### config.mk
export PLATFORM = ihp-sg13g2
export DESIGN_NAME = vending
export DESIGN_NICKNAME = d
export VERILOG_FILES = /design/src/rtl/vending_pkg.sv /design/src/rtl/vending_coin_decode.sv /design/src/rtl/vending.sv
export SDC_FILE = /design/constraint.sdc
export NUM_CORES = 1
export LEC_CHECK = 0
export BUFFER_PORTS_ARGS = -buffer_cell sg13g2_buf_2
export CORE_AREA = 30 30 93 96
export CTS_CLUSTER_DIAMETER = 200
export DETAILED_ROUTE_END_ITERATION = 7
export DIE_AREA = 0 0 123 126
export HOLD_SLACK_MARGIN = 0.02
export PLACE_DENSITY = 0.3
export SETUP_SLACK_MARGIN = 0.15
export SLEW_MARGIN = 30
export SYNTH_ARGS = -nofsm -noshare
export SYNTH_HDL_FRONTEND = slang
export SYNTH_SLANG_ARGS = --single-unit
### constraint.sdc
create_clock -name clk -period 0.8 [get_ports clk]
set_clock_uncertainty 0.15 [all_clocks]
set_input_delay 0 -clock clk [delete_from_list [all_inputs] [get_ports clk]]
set_output_delay 0 -clock clk [all_outputs]
set_load 0.03 [all_outputs]
### src/rtl/vending_pkg.sv
// Shared types and constants for the vending controller.
package vending_pkg;

  // Credit states; encoding 2'b11 is unused and recovers to S0.
  typedef enum logic [1:0] {
    S0  = 2'd0,
    S5  = 2'd1,
    S10 = 2'd2
  } state_t;

  // Coin decode result for one rising edge.
  typedef enum logic [1:0] {
    NONE    = 2'd0,
    C5      = 2'd1,
    C10     = 2'd2,
    INVALID = 2'd3
  } coin_t;

  localparam logic [4:0] PRICE   = 5'd15;
  localparam logic [4:0] COIN_LO = 5'd5;
  localparam logic [4:0] COIN_HI = 5'd10;
  localparam logic [4:0] CHANGE  = 5'd5;

  // Value of a coin in units; no coin and an invalid coin are worth nothing.
  function automatic logic [4:0] coin_value(input coin_t coin);
    case (coin)
      C5:      coin_value = COIN_LO;
      C10:     coin_value = COIN_HI;
      default: coin_value = 5'd0;
    endcase
  endfunction

  // Credit held in a given state.
  function automatic logic [4:0] state_credit(input state_t s);
    case (s)
      S5:      state_credit = COIN_LO;
      S10:     state_credit = COIN_HI;
      default: state_credit = 5'd0;
    endcase
  endfunction

endpackage

### src/rtl/vending_coin_decode.sv
// Maps the raw coin-acceptor lines to a coin type for this edge.
module vending_coin_decode
  import vending_pkg::*;
(
  input  logic  c5,
  input  logic  c10,
  output coin_t coin
);

  // Both lines high at once is treated as an invalid coin and ignored downstream.
  always_comb begin
    coin = NONE;
    case ({c5, c10})
      2'b10:   coin = C5;
      2'b01:   coin = C10;
      2'b11:   coin = INVALID;
      default: coin = NONE;
    endcase
  end

endmodule

### src/rtl/vending.sv
// Vending controller: accumulates 5/10-unit coins toward a 15-unit price,
// pulses p_out on a sale and c_out when 5 units of change are due.
module vending
  import vending_pkg::*;
(
  input  logic clk,
  input  logic rst,
  input  logic c5,
  input  logic c10,
  output logic p_out,
  output logic c_out
);

  coin_t      coin;
  state_t     state;
  logic [4:0] total;

  vending_coin_decode u_decode (
    .c5   (c5),
    .c10  (c10),
    .coin (coin)
  );

  // Credit that would be held if this edge's coin were accepted.
  always_comb begin
    total = state_credit(state) + coin_value(coin);
  end

  // State register and one-cycle dispense/change pulses; reset drops any credit.
  always_ff @(posedge clk or negedge rst) begin
    if (!rst) begin
      state <= S0;
      p_out <= 1'b0;
      c_out <= 1'b0;
    end else begin
      p_out <= 1'b0;
      c_out <= 1'b0;
      if (state != S0 && state != S5 && state != S10) begin
        state <= S0;
      end else if (coin == C5 || coin == C10) begin
        if (total >= PRICE) begin
          state <= S0;
          p_out <= 1'b1;
          c_out <= ((total - PRICE) == CHANGE);
        end else if (total == COIN_HI) begin
          state <= S10;
        end else begin
          state <= S5;
        end
      end
    end
  end

endmodule

==> summary.md, run 1 <==
| Metric | Value |
|---|---|
| Status | finished, violations left |
| Failing checks | negative hold slack |
| Critical Path Fanout Max | 6 |
| Sink Count | 4 |
| Initial Util | 0.0923 |
| RSZ-0062 raised after global routing | yes |
| FF-to-FF Start | state[0]$_DFFE_PN0P_ |
| Yosys cell types | 14 |
| Worst path max stage delay | roughly 0.21 ns |
| Tightest Pin Transition | around 0.085 ns |
| Clock-pin slew of the registers on the worst-case setup and hold paths | ~0.030 ns |
| First-pass GRT wire length | 1.12 mm |
| Placer Congestion | 0.461 |
| Synth Register Bits | 4 |
| TAP cells | 0 |
| CTS Buf Count | 3 |
| DRC violations left | 0 |
| TritonCTS clock tree | done |
| Slowest CP cell | dfrbpq_2 |
| Post-synthesis sequential area ratio | 0.529 |
| Die height | around 130 microns |
| Crit Path Class | register to register |
| CTS Buffer Depth | 2 |
| Hold Crit Class | input pin to register |
| Ys Warns | 1 |
| Startpoint types | register |
| CP startpoint | state[0]$_DFFE_PN0P_ |
| Max-fanout violation count | 0 |
| Post-synth top area share | 0.529 |
| Hold_sp | c10 |
| WP data required | approximately 0.66 ns |
| Fin. Hold Viols | 4 |
| Fmax | between 1000 and 1500 MHz |
| Vias in the first global route | approximately 180 |
| Hold_buf cts | 1 |
| Area contributors post-synth | dfrbpq_1 (53%), nand2b_1 (4.9%), nor2b_1 (4.9%), o21ai_1 (4.9%), nand2_1 (3.9%) |
| Synthesis-to-finish area growth | 30.9% |
| Largest net degree at the start of global routing | 7 |
| Share of cells above drive strength 1 | 0.324 |
| Core area | ~0.0040 sq mm |
| Setup violators final | 0 |
| Final Non-Filler Cells | 34 |
| Final period util | 0.933 |
| Placed Cells | 27 |
| Setup TNS Final | 0 ns |
| Via Count | 171 |
| Initial antenna violation count | 0 |
| CP arrival | 0.61 ns |
| Cell Pwr Density | 1360 mW/mm^2 |
| Tmin final | about 0.75 ns |
| Vias per cell | 5.03 |
| Synth Area per Inst | 16.8 sq um |
| GRT Util Overall | 0.00792 |
| Worst relative slew slack | 0.966 |
| Per-cell routed wire length | 22.9 microns |
| Most common cell in the netlist | dfrbpq_1 |
| Worst Setup End Kind | register |
| ANT nets after route | 0 |
| Top Ports | 6 |
| Syn Nets | 26 |
| Post-synth top area cell | dfrbpq_1 |
| Worst hold slack | -0.0843 ns |
| FILL cells | around 320 |
| Site Rows | 17 |
| Gate Count Post-Synth | 22 |
| H-tree Lvls | 1 |
| Die Footprint | 0.0155 sq mm |
| Synthesized area | approximately 370 sq um |
| DR iter-0 viols | 0 |
| Crit path cell chain | nand2b_2, a21o_1, o21ai_1 |
| Leak Pwr | roughly 220 nW |
| Peak VDD IR | about 2.4 mV |
| Grt total ovfl | 0 |
| Die Width | 123 microns |
| CTS Root Cell | buf_2 |
| Maxcap violations | 0 |
| Port Buffers | 5 |
| Synth Flop Type | dfrbpq_1 |
| Nets | 39 |
| Final WL | between 700 and 800 microns |
| Slew Limit Fails | 0 |
| Inserted Diodes | 0 |
| First drt pass iteration count | 1 |
| Clk Latency, worst-skew pair | between 0.1 and 0.15 ns |
layout make-up:
class | count | area [sq um] | share of cell area
Sequential cell | 4 | 200 | 0.412
Multi-Input combinational cell | 17 | 169 | 0.348
Timing Repair Buffer | 8 | 76.2 | 0.157
Clock buffer | 4 | 34.5 | 0.0712
Inverter | 1 | 5.44 | 0.0112
cell usage in the layout, fill, tap and decap left out:
cell type	count
a21o_1	1
a21oi_1	1
a22oi_1	1
buf_1	3
buf_2	8
dfrbpq_1	2
dfrbpq_2	2
dlygate4sd3_1	1
inv_1	1
nand2_1	2
nand2b_1	2
nand2b_2	1
nand3_1	1
nor2_1	2
nor2b_1	2
o21ai_1	2
xnor2_1	1
xor2_1	1
worst paths after layout:
path                       cells past startpoint              endpoint  slack [ns]
max                                            3       p_out$_DFF_PN0_        0.05
min                                            3       c_out$_DFF_PN0_       -0.08
max reg2reg                                    3       p_out$_DFF_PN0_        0.05
min reg2reg                                    1  state[0]$_DFFE_PN0P_        0.13
max in group asynchronous                      2  state[0]$_DFFE_PN0P_        0.21
min in group asynchronous                      2       c_out$_DFF_PN0_        0.27
worst max-delay path, delay by kind of cell, from the launching register on:
kind	cells	cell delay [ns]
AOI/OAI and AO/OA	2	0.14
DFF	1	0.21
and+or+nand+nor	1	0.12
metrics by stage:
stage                     instance area (sq um)   util  power, mW  worst slack, ns
after floorplan                             374      -      0.466           0.0883
after global placement                      419  0.105      0.509           0.0395
after detailed placement                    419  0.105      0.508           0.0498
after CTS                                   484  0.121      0.665           0.0485
after global routing                        484  0.121      0.688           0.0166
final                                       484  0.121      0.659           0.0536
state kept, by name (all words and copies together), names as in the netlist:
| register | flops |
|---|---|
| state | 2 |
| c_out | 1 |
| p_out | 1 |
what timing repair did:
item	CTS	global route
endpoints found under the setup margin	4	4
endpoints found under the hold margin	8	4
gates resized for setup	0	0
setup buffers	2	0
pin swaps	4	0
power breakdown:
part,switching (mW),internal (mW)
clock network,0.0532,0.0872
registers,0.0312,0.344
logic,0.0644,0.0784
layer usage:
| layer | vias up | wire, microns | global-route usage |
|---|---|---|---|
| Metal4 | 0 | 0 | 0 |
| Metal3 | 0 | 250 | 0.0108 |
| Metal5 | - | 0 | 0 |
| Metal1 | 99 | - | - |
| Metal2 | 72 | 528 | 0.0224 |
kinds of logic after synthesis:
group | count (synthesis) | synth area share
buffers and inverters | 1 | 0.0147
AND/OR/NAND/NOR | 10 | 0.240
XOR/XNOR | 2 | 0.0784
AO/OA/AOI/OAI | 5 | 0.137
flip-flops | 4 | 0.529
Note: power is estimated with default switching activity, not from simulation.
==> inputs of run 2 (changes only) <==
CORE_AREA = 18 18 81 84   (was 30 30 93 96)
CTS_BUF_LIST = sg13g2_buf_8   (was unset)
CTS_CLUSTER_DIAMETER = unset   (was 200)
DIE_AREA = 0 0 99 102   (was 0 0 123 126)
==> summary.md, run 2 (synthesis gave the netlist of run 1 again) <==
| Metric | Value |
|---|---|
| Status | finished, violations left |
| Failing checks | negative hold slack |
| Fmax | 1340 MHz (about the same) |
| Port Buffers | 5 (unchanged) |
| Routed wire length on Metal3 | 224 microns (-10%) |
| Clock-pin slew of the registers on the worst-case setup and hold paths | 0.02 ns (about the same) |
| DR iter-0 viols | 9 (+9) |
| Tightest Pin Transition | 0.0876 ns (+0.00227 ns) |
| Via Count | 159 (-7.0%) |
| Largest registers | state (2), c_out (1), p_out (1) |
| Die Width | 99 microns (-20%) |
| RSZ-0062 raised after global routing | yes |
| Most common cell after layout, fill and taps aside | buf_2 |
| Nets | 40 (+2.6%) |
| TAP cells | 0 (unchanged) |
| Cell Pwr Density | 1630 mW/mm^2 (+20%) |
| Core area | 0.00401 sq mm (unchanged) |
| First-pass GRT wire length | 1.16 mm (+3.9%) |
| Critical Path Fanout Max | 6 (unchanged) |
| Logic pwr share | 0.176 (-0.041) |
| WP data required | 0.64 ns (-0.02 ns) |
| Slew Limit Fails | 0 (unchanged) |
| Largest net degree at the start of global routing | 7 (unchanged) |
| Sink Count | 4 (unchanged) |
| Clk Latency, worst-skew pair | 0.12 ns (-0.02 ns) |
| Setup TNS Final | 0 ns (unchanged) |
| Initial Util | 0.0923 (unchanged) |
| Final WL | 684 microns (-12%) |
| Synthesis-to-finish area growth | 44.1% |
| Footprint of the multi-input gates | 174 sq um (+3.2%) |
| Reg with most FFs | state |
| Hold_buf cts | 1 (unchanged) |
| Site Rows | 17 (unchanged) |
| CP arrival | 0.58 ns (-0.03 ns) |
| R2R cell count | 3 (unchanged) |
| DP Worst Slack | 0.0560 ns (+0.00617 ns) |
| H-tree Lvls | 1 (unchanged) |
| GRT Util Overall | 0.0116 (+0.00365) |
| ANT nets after route | 0 (unchanged) |
| Initial antenna violation count | 0 (unchanged) |
| Net load switching power | 0.168 mW (+13%) |
| Worst hold slack | -0.0600 ns (+0.0243 ns) |
| Die height | 102 microns (-19%) |
| Sequential power share | 0.430 (-0.140) |
| Die Footprint | 0.0101 sq mm (-35%) |
| Setup violators final | 0 (unchanged) |
| Register area | 200 sq um (unchanged) |
| Sw frac | 0.192 (-0.0335) |
| Placer Congestion | 0.436 (-5.5%) |
| Grt total ovfl | 0 (unchanged) |
| Largest register FFs | 2 (unchanged) |
| Tmin final | 0.747 ns (+0.000314 ns) |
| Fin. Hold Viols | 4 (unchanged) |
| Inserted Diodes | 0 (unchanged) |
| Maxcap violations | 0 (unchanged) |
| Hold Path Cell Cnt | 3 (unchanged) |
| DRC violations left | 0 (unchanged) |
| Max-fanout violation count | 0 (unchanged) |
| Leak Pwr | 219 nW (+0.40%) |
| Share of cells above drive strength 1 | 0.353 (+0.0294) |
| CTS Buf Count | 3 (unchanged) |
| Clock power share | 0.393 (+0.180) |
| Worst relative slew slack | 0.965 (about the same) |
| Hold Crit Class | input pin to register |
| Final period util | 0.933 (about the same) |
| Int Power | 0.704 mW (+38%) |
| Per-cell routed wire length | 20.1 microns (-12%) |
| Startpoint types | register |
| Peak VDD IR | 3.15 mV (+32%) |
| Top Ports | 6 (unchanged) |
| CTS Root Cell | buf_8 |
| Crit Path Class | register to register |
| Worst Setup End Kind | register |
| Vias in the first global route | 189 (+8.0%) |
| Metal4 routed WL | 0 microns (unchanged) |
| CTS Buffer Depth | 2 (unchanged) |
| Most frequent cells in the layout | buf_2 (5), buf_8 (3), buf_1 (3) |
| Min setup slack post-route | 0.0533 ns (-0.000314 ns) |
| FILL cells | 306 (-5.3%) |
| TritonCTS clock tree | done |
| Vias per cell | 4.68 (-7.0%) |
| Wl on Metal2 | 460 microns (-13%) |
| First drt pass iteration count | 2 (+1) |
| Hpwl dp | between 500 and 600 microns |
-- run 2: cell count changes in the layout (fill, tap and decap cells not counted) --
cell	delta
buf_2	-3
buf_8	+3
a21oi_1	-1
a21oi_2	+1
-- run 2: critical path: stages (launching register included) --
cell      delay [ns]
dfrbpq_2        0.20
nand2b_2        0.12
a21o_1          0.11
o21ai_1         0.04
-- run 2: final timing paths --
kind | from | slack [ns] | to
max | state[0]$_DFFE_PN0P_ | 0.05 | p_out$_DFF_PN0_
min | c10 | -0.06 | c_out$_DFF_PN0_
max reg2reg | state[0]$_DFFE_PN0P_ | 0.05 | p_out$_DFF_PN0_
min reg2reg | state[1]$_DFFE_PN0P_ | 0.19 | p_out$_DFF_PN0_
max in group asynchronous | rst | 0.18 | state[1]$_DFFE_PN0P_
min in group asynchronous | rst | 0.30 | state[0]$_DFFE_PN0P_
-- run 2: power groups by stage --
stage	clock (mW)	sequential [mW]	combinational, mW
after floorplan	0	0.386	0.0795
after global placement	0	0.382	0.127
after detailed placement	0	0.379	0.130
after CTS	0.347	0.377	0.153
after global routing	0.357	0.384	0.172
final	0.343	0.375	0.154
-- run 2: per-layer routing --
metal | share of wire | global-route usage | vias up
Metal5 | 0 | 0 | -
Metal4 | 0 | 0 | 0
Metal3 | 0.33 | 0.0175 | 0
Metal2 | 0.67 | 0.0301 | 59
Metal1 | - | - | 100
-- run 2: layout make-up --
| type | count | area share |
|---|---|---|
| Clock buffer | 3 | 0.133 |
| Inverter | 1 | 0.0102 |
| Timing Repair Buffer | 9 | 0.156 |
| Sequential cell | 4 | 0.374 |
| Multi-Input combinational cell | 17 | 0.327 |
-- run 2: stage by stage --
stage / power [mW] / instances / instance area (sq um) / util / hold WS [ns]
final: 0.872 / 34 / 533 / 0.133 / -0.0600
after global routing: 0.913 / 34 / 533 / 0.133 / -0.0401
after CTS: 0.877 / 34 / 528 / 0.132 / -0.0597
after detailed placement: 0.508 / 27 / 419 / 0.105 / 0.0561
after global placement: 0.509 / 27 / 419 / 0.105 / 0.0614
after floorplan: 0.466 / 22 / 374 / - / -0.0530
-- run 2: timing repair --
action                                  in CTS  in global routing
resized for setup                            0                  1
setup buffers                                3                  0
endpoints found under the setup margin       4                  4
endpoints found under the hold margin        8                  3
pin swaps                                    2                  1
==> inputs of run 3 (changes only) <==
SYNTH_HIERARCHICAL = 1   (was unset)
clock period = 0.9 ns   (was 0.8 ns; I/O delays follow)
==> summary.md, run 3 <==
| Metric | Value |
|---|---|
| Gate Count Post-Synth | 22 (unchanged) |
| Final Non-Filler Cells | 30 (-12%) |
| Synth Area per Inst | 17.4 sq um (+3.4%) |
| Die Width | 99 microns (unchanged) |
| Synth Flop Type | dfrbpq_1 |
| First drt pass iteration count | 2 (unchanged) |
| Sequential power share | 0.440 (+0.010) |
| ANT nets after route | 0 (unchanged) |
| Yosys cell types | 13 (-1) |
| Top Ports | 6 (unchanged) |
| Synth Register Bits | 4 (unchanged) |
| Startpoint types | register |
| Critical Path Fanout Max | 5 (-1) |
| Largest net degree at the start of global routing | 6 (-1) |
| Clock power share | 0.380 (-0.013) |
| Register area | 200 sq um (unchanged) |
| Crit path cell chain | xor2_1, mux2_1, nor2_2 |
| R2R cell count | 3 (unchanged) |
| Post-synth top area share | 0.512 (-0.0176) |
| Tightest Pin Transition | 0.114 ns (+0.0262 ns) |
| Nets | 36 (-10%) |
| Worst relative slew slack | 0.955 (-0.0104) |
| Failing checks | negative hold slack |
| Area contributors post-synth | dfrbpq_1 (51%), nand2b_1 (9.5%), nor2b_1 (7.1%), mux2_1 (4.7%), buf_1 (3.8%) |
| Grt total ovfl | 0 (unchanged) |
| Port Buffers | 5 (unchanged) |
| Ys Warns | 4 (+3) |
| Fmax | 1370 MHz (+2.2%) |
| Tmin final | 0.730 ns (-0.0164 ns) |
| GRT Util Overall | 0.0112 (-0.000417) |
| Inserted Diodes | 0 (unchanged) |
| Worst hold slack | -0.0633 ns (-0.00323 ns) |
| Final WL | 638 microns (-6.7%) |
| DRC violations left | 0 (unchanged) |
| CTS Root Cell | buf_8 |
| Sink Count | 4 (unchanged) |
| Slowest CP cell | dfrbpq_2 |
| Worst Setup End Kind | register |
| Initial antenna violation count | 0 (unchanged) |
| Hold Path Cell Cnt | 3 (unchanged) |
| Max-fanout violation count | 0 (unchanged) |
| CP arrival | 0.58 ns (about the same) |
| Largest registers | state (2), c_out (1), p_out (1) |
| Core area | 0.00401 sq mm (unchanged) |
| Logic pwr share | 0.179 (+0.003) |
| Synthesis-to-finish area growth | 34.6% |
| Site Rows | 17 (unchanged) |
| Clock-pin slew of the registers on the worst-case setup and hold paths | 0.02 ns (about the same) |
| Largest register FFs | 2 (unchanged) |
| Via Count | 160 (+0.63%) |
| H-tree Lvls | 1 (unchanged) |
| Die height | 102 microns (unchanged) |
| Setup violators final | 0 (unchanged) |
| Clk Latency, worst-skew pair | 0.12 ns (about the same) |
| Cell Pwr Density | 1570 mW/mm^2 (-4.2%) |
| Worst path max stage delay | 0.20 ns (about the same) |
| Most common cell after layout, fill and taps aside | buf_2 |
| Post-synth top area cell | dfrbpq_1 |
| Int Power | 0.646 mW (-8.2%) |
| Top post-synthesis cells by count | dfrbpq_1 (4), nand2b_1 (4), nor2b_1 (3), buf_1 (2) |
| Crit Path Class | register to register |
| CP top delay family | flip-flops |
| Net load switching power | 0.160 mW (-4.5%) |
| Hpwl dp | 467 microns (-17%) |
| Syn Nets | 26 (unchanged) |
| DR iter-0 viols | 21 (+12) |
| Vias per cell | 5.33 (+14%) |
| Maxcap violations | 0 (unchanged) |
| Initial Util | 0.0955 (+0.00317) |
| CP Buf/Inv Count | 0 (unchanged) |
| Sw frac | 0.199 (+0.00611) |
| Leak Pwr | 221 nW (+1.2%) |
| Status | finished, violations left |
| CTS Buf Count | 3 (unchanged) |
| TAP cells | 0 (unchanged) |
| Vias in the first global route | 191 (+1.1%) |
| FILL cells | 300 (-2.0%) |
| Hold Crit Class | input pin to register |
| Footprint of the multi-input gates | 176 sq um (+1.0%) |
| Placer Congestion | 0.451 (+3.5%) |
| Hold_buf cts | 1 (unchanged) |
| Slew Limit Fails | 0 (unchanged) |
| Setup TNS Final | 0 ns (unchanged) |
| Per-cell routed wire length | 21.3 microns (+5.7%) |
| Placed Cells | 25 (-7.4%) |
| Most frequent cells in the layout | buf_2 (5), nand2b_1 (4), buf_8 (3) |
| Critical Path Stages | 3 (unchanged) |
| Share of cells above drive strength 1 | 0.433 (+0.0804) |
| Die Footprint | 0.0101 sq mm (unchanged) |
| First-pass GRT wire length | 1.12 mm (-3.1%) |
| Peak VDD IR | 4.96 mV (+58%) |
| CTS Buffer Depth | 2 (unchanged) |
| WP data required | 0.75 ns (+0.11 ns) |
| Fin. Hold Viols | 2 (-2) |
| TritonCTS clock tree | done |
| RSZ-0062 raised after global routing | yes |
| Post-synthesis sequential area ratio | 0.512 (-0.0176) |
| Reg with most FFs | state |
| Synthesized area | 383 sq um (+3.4%) |
| Final period util | 0.811 (-0.122) |
==> run 3: cell count changes after synthesis, sizes merged <==
cell and change:
buf +2, nand2 -2, nand2b +2, a21o -1, a21oi -1, inv -1
mux2 +1, nand3 -1, nor2b +1, nor3 +1, o21ai -1
==> run 3: cell families (layout without fill, tap and decap cells) <==
kind of cell              count (synthesis)  after routing  synth area share
muxes                                     1              1            0.0474
DFF                                       4              4             0.512
xor gates and xnor gates                  2              2            0.0758
buffers and inverters                     2             10            0.0379
AOI/OAI and AO/OA                         2              2            0.0520
and+or+nand+nor                          11             11             0.275
==> run 3: path summary, 6_finish.rpt <==
check / end / startpoint / slack [ns]
hold reg to reg: state[0]$_DFFE_PN0P_ / state[1]$_DFFE_PN0P_ / 0.13
setup reg to reg: state[0]$_DFFE_PN0P_ / state[0]$_DFFE_PN0P_ / 0.17
setup / recovery: state[0]$_DFFE_PN0P_ / state[0]$_DFFE_PN0P_ / 0.17
min in group asynchronous: p_out$_DFF_PN0_ / rst / 0.30
hold / removal: c_out$_DFF_PN0_ / c10 / -0.06
max in group asynchronous: state[1]$_DFFE_PN0P_ / rst / 0.28
==> run 3: layout make-up <==
cell class,count,share of cell area
Timing Repair Buffer,7,0.134
Clock buffer,3,0.137
Sequential cell,4,0.387
Multi-Input combinational cell,16,0.342
==> run 3: stage by stage <==
step	utilization	power [mW]	setup WS, ns	instance area [sq um]
finish	0.129	0.807	0.170	515
global route	0.129	0.843	0.121	515
CTS	0.128	0.809	0.156	513
detailed placement	0.103	0.479	0.116	414
global placement	0.103	0.480	0.112	414
floorplan	-	0.443	0.168	383
==> run 3: worst min-delay path, cell delays in order <==
cell	delay [ns]
buf_2	0.09
nand2b_2	0.05
nor2_1	0.04
==> run 3: repair_timing <==
action,4_1_cts,5_1_grt
pin swaps,0,1
endpoints found under the setup margin,3,3
gates cloned,0,0
setup buffers,1,0
gates resized for setup,2,1
hold endpoints to repair,8,2
==> run 3: power groups by stage <==
stage	sequential, mW	clock, mW	combinational [mW]
2_1_floorplan	0.361	0	0.0824
3_3_place_gp	0.353	0	0.127
3_5_place_dp	0.352	0	0.127
4_1_cts	0.354	0.310	0.145
5_1_grt	0.364	0.318	0.161
6_report	0.355	0.307	0.145
==> run 3: layer usage <==
metal	vias up	track usage	wire length, microns
Metal2	71	0.0193	244
Metal3	0	0.0245	393
Metal5	-	0	0
Metal4	0	0	0
Metal1	89	-	-
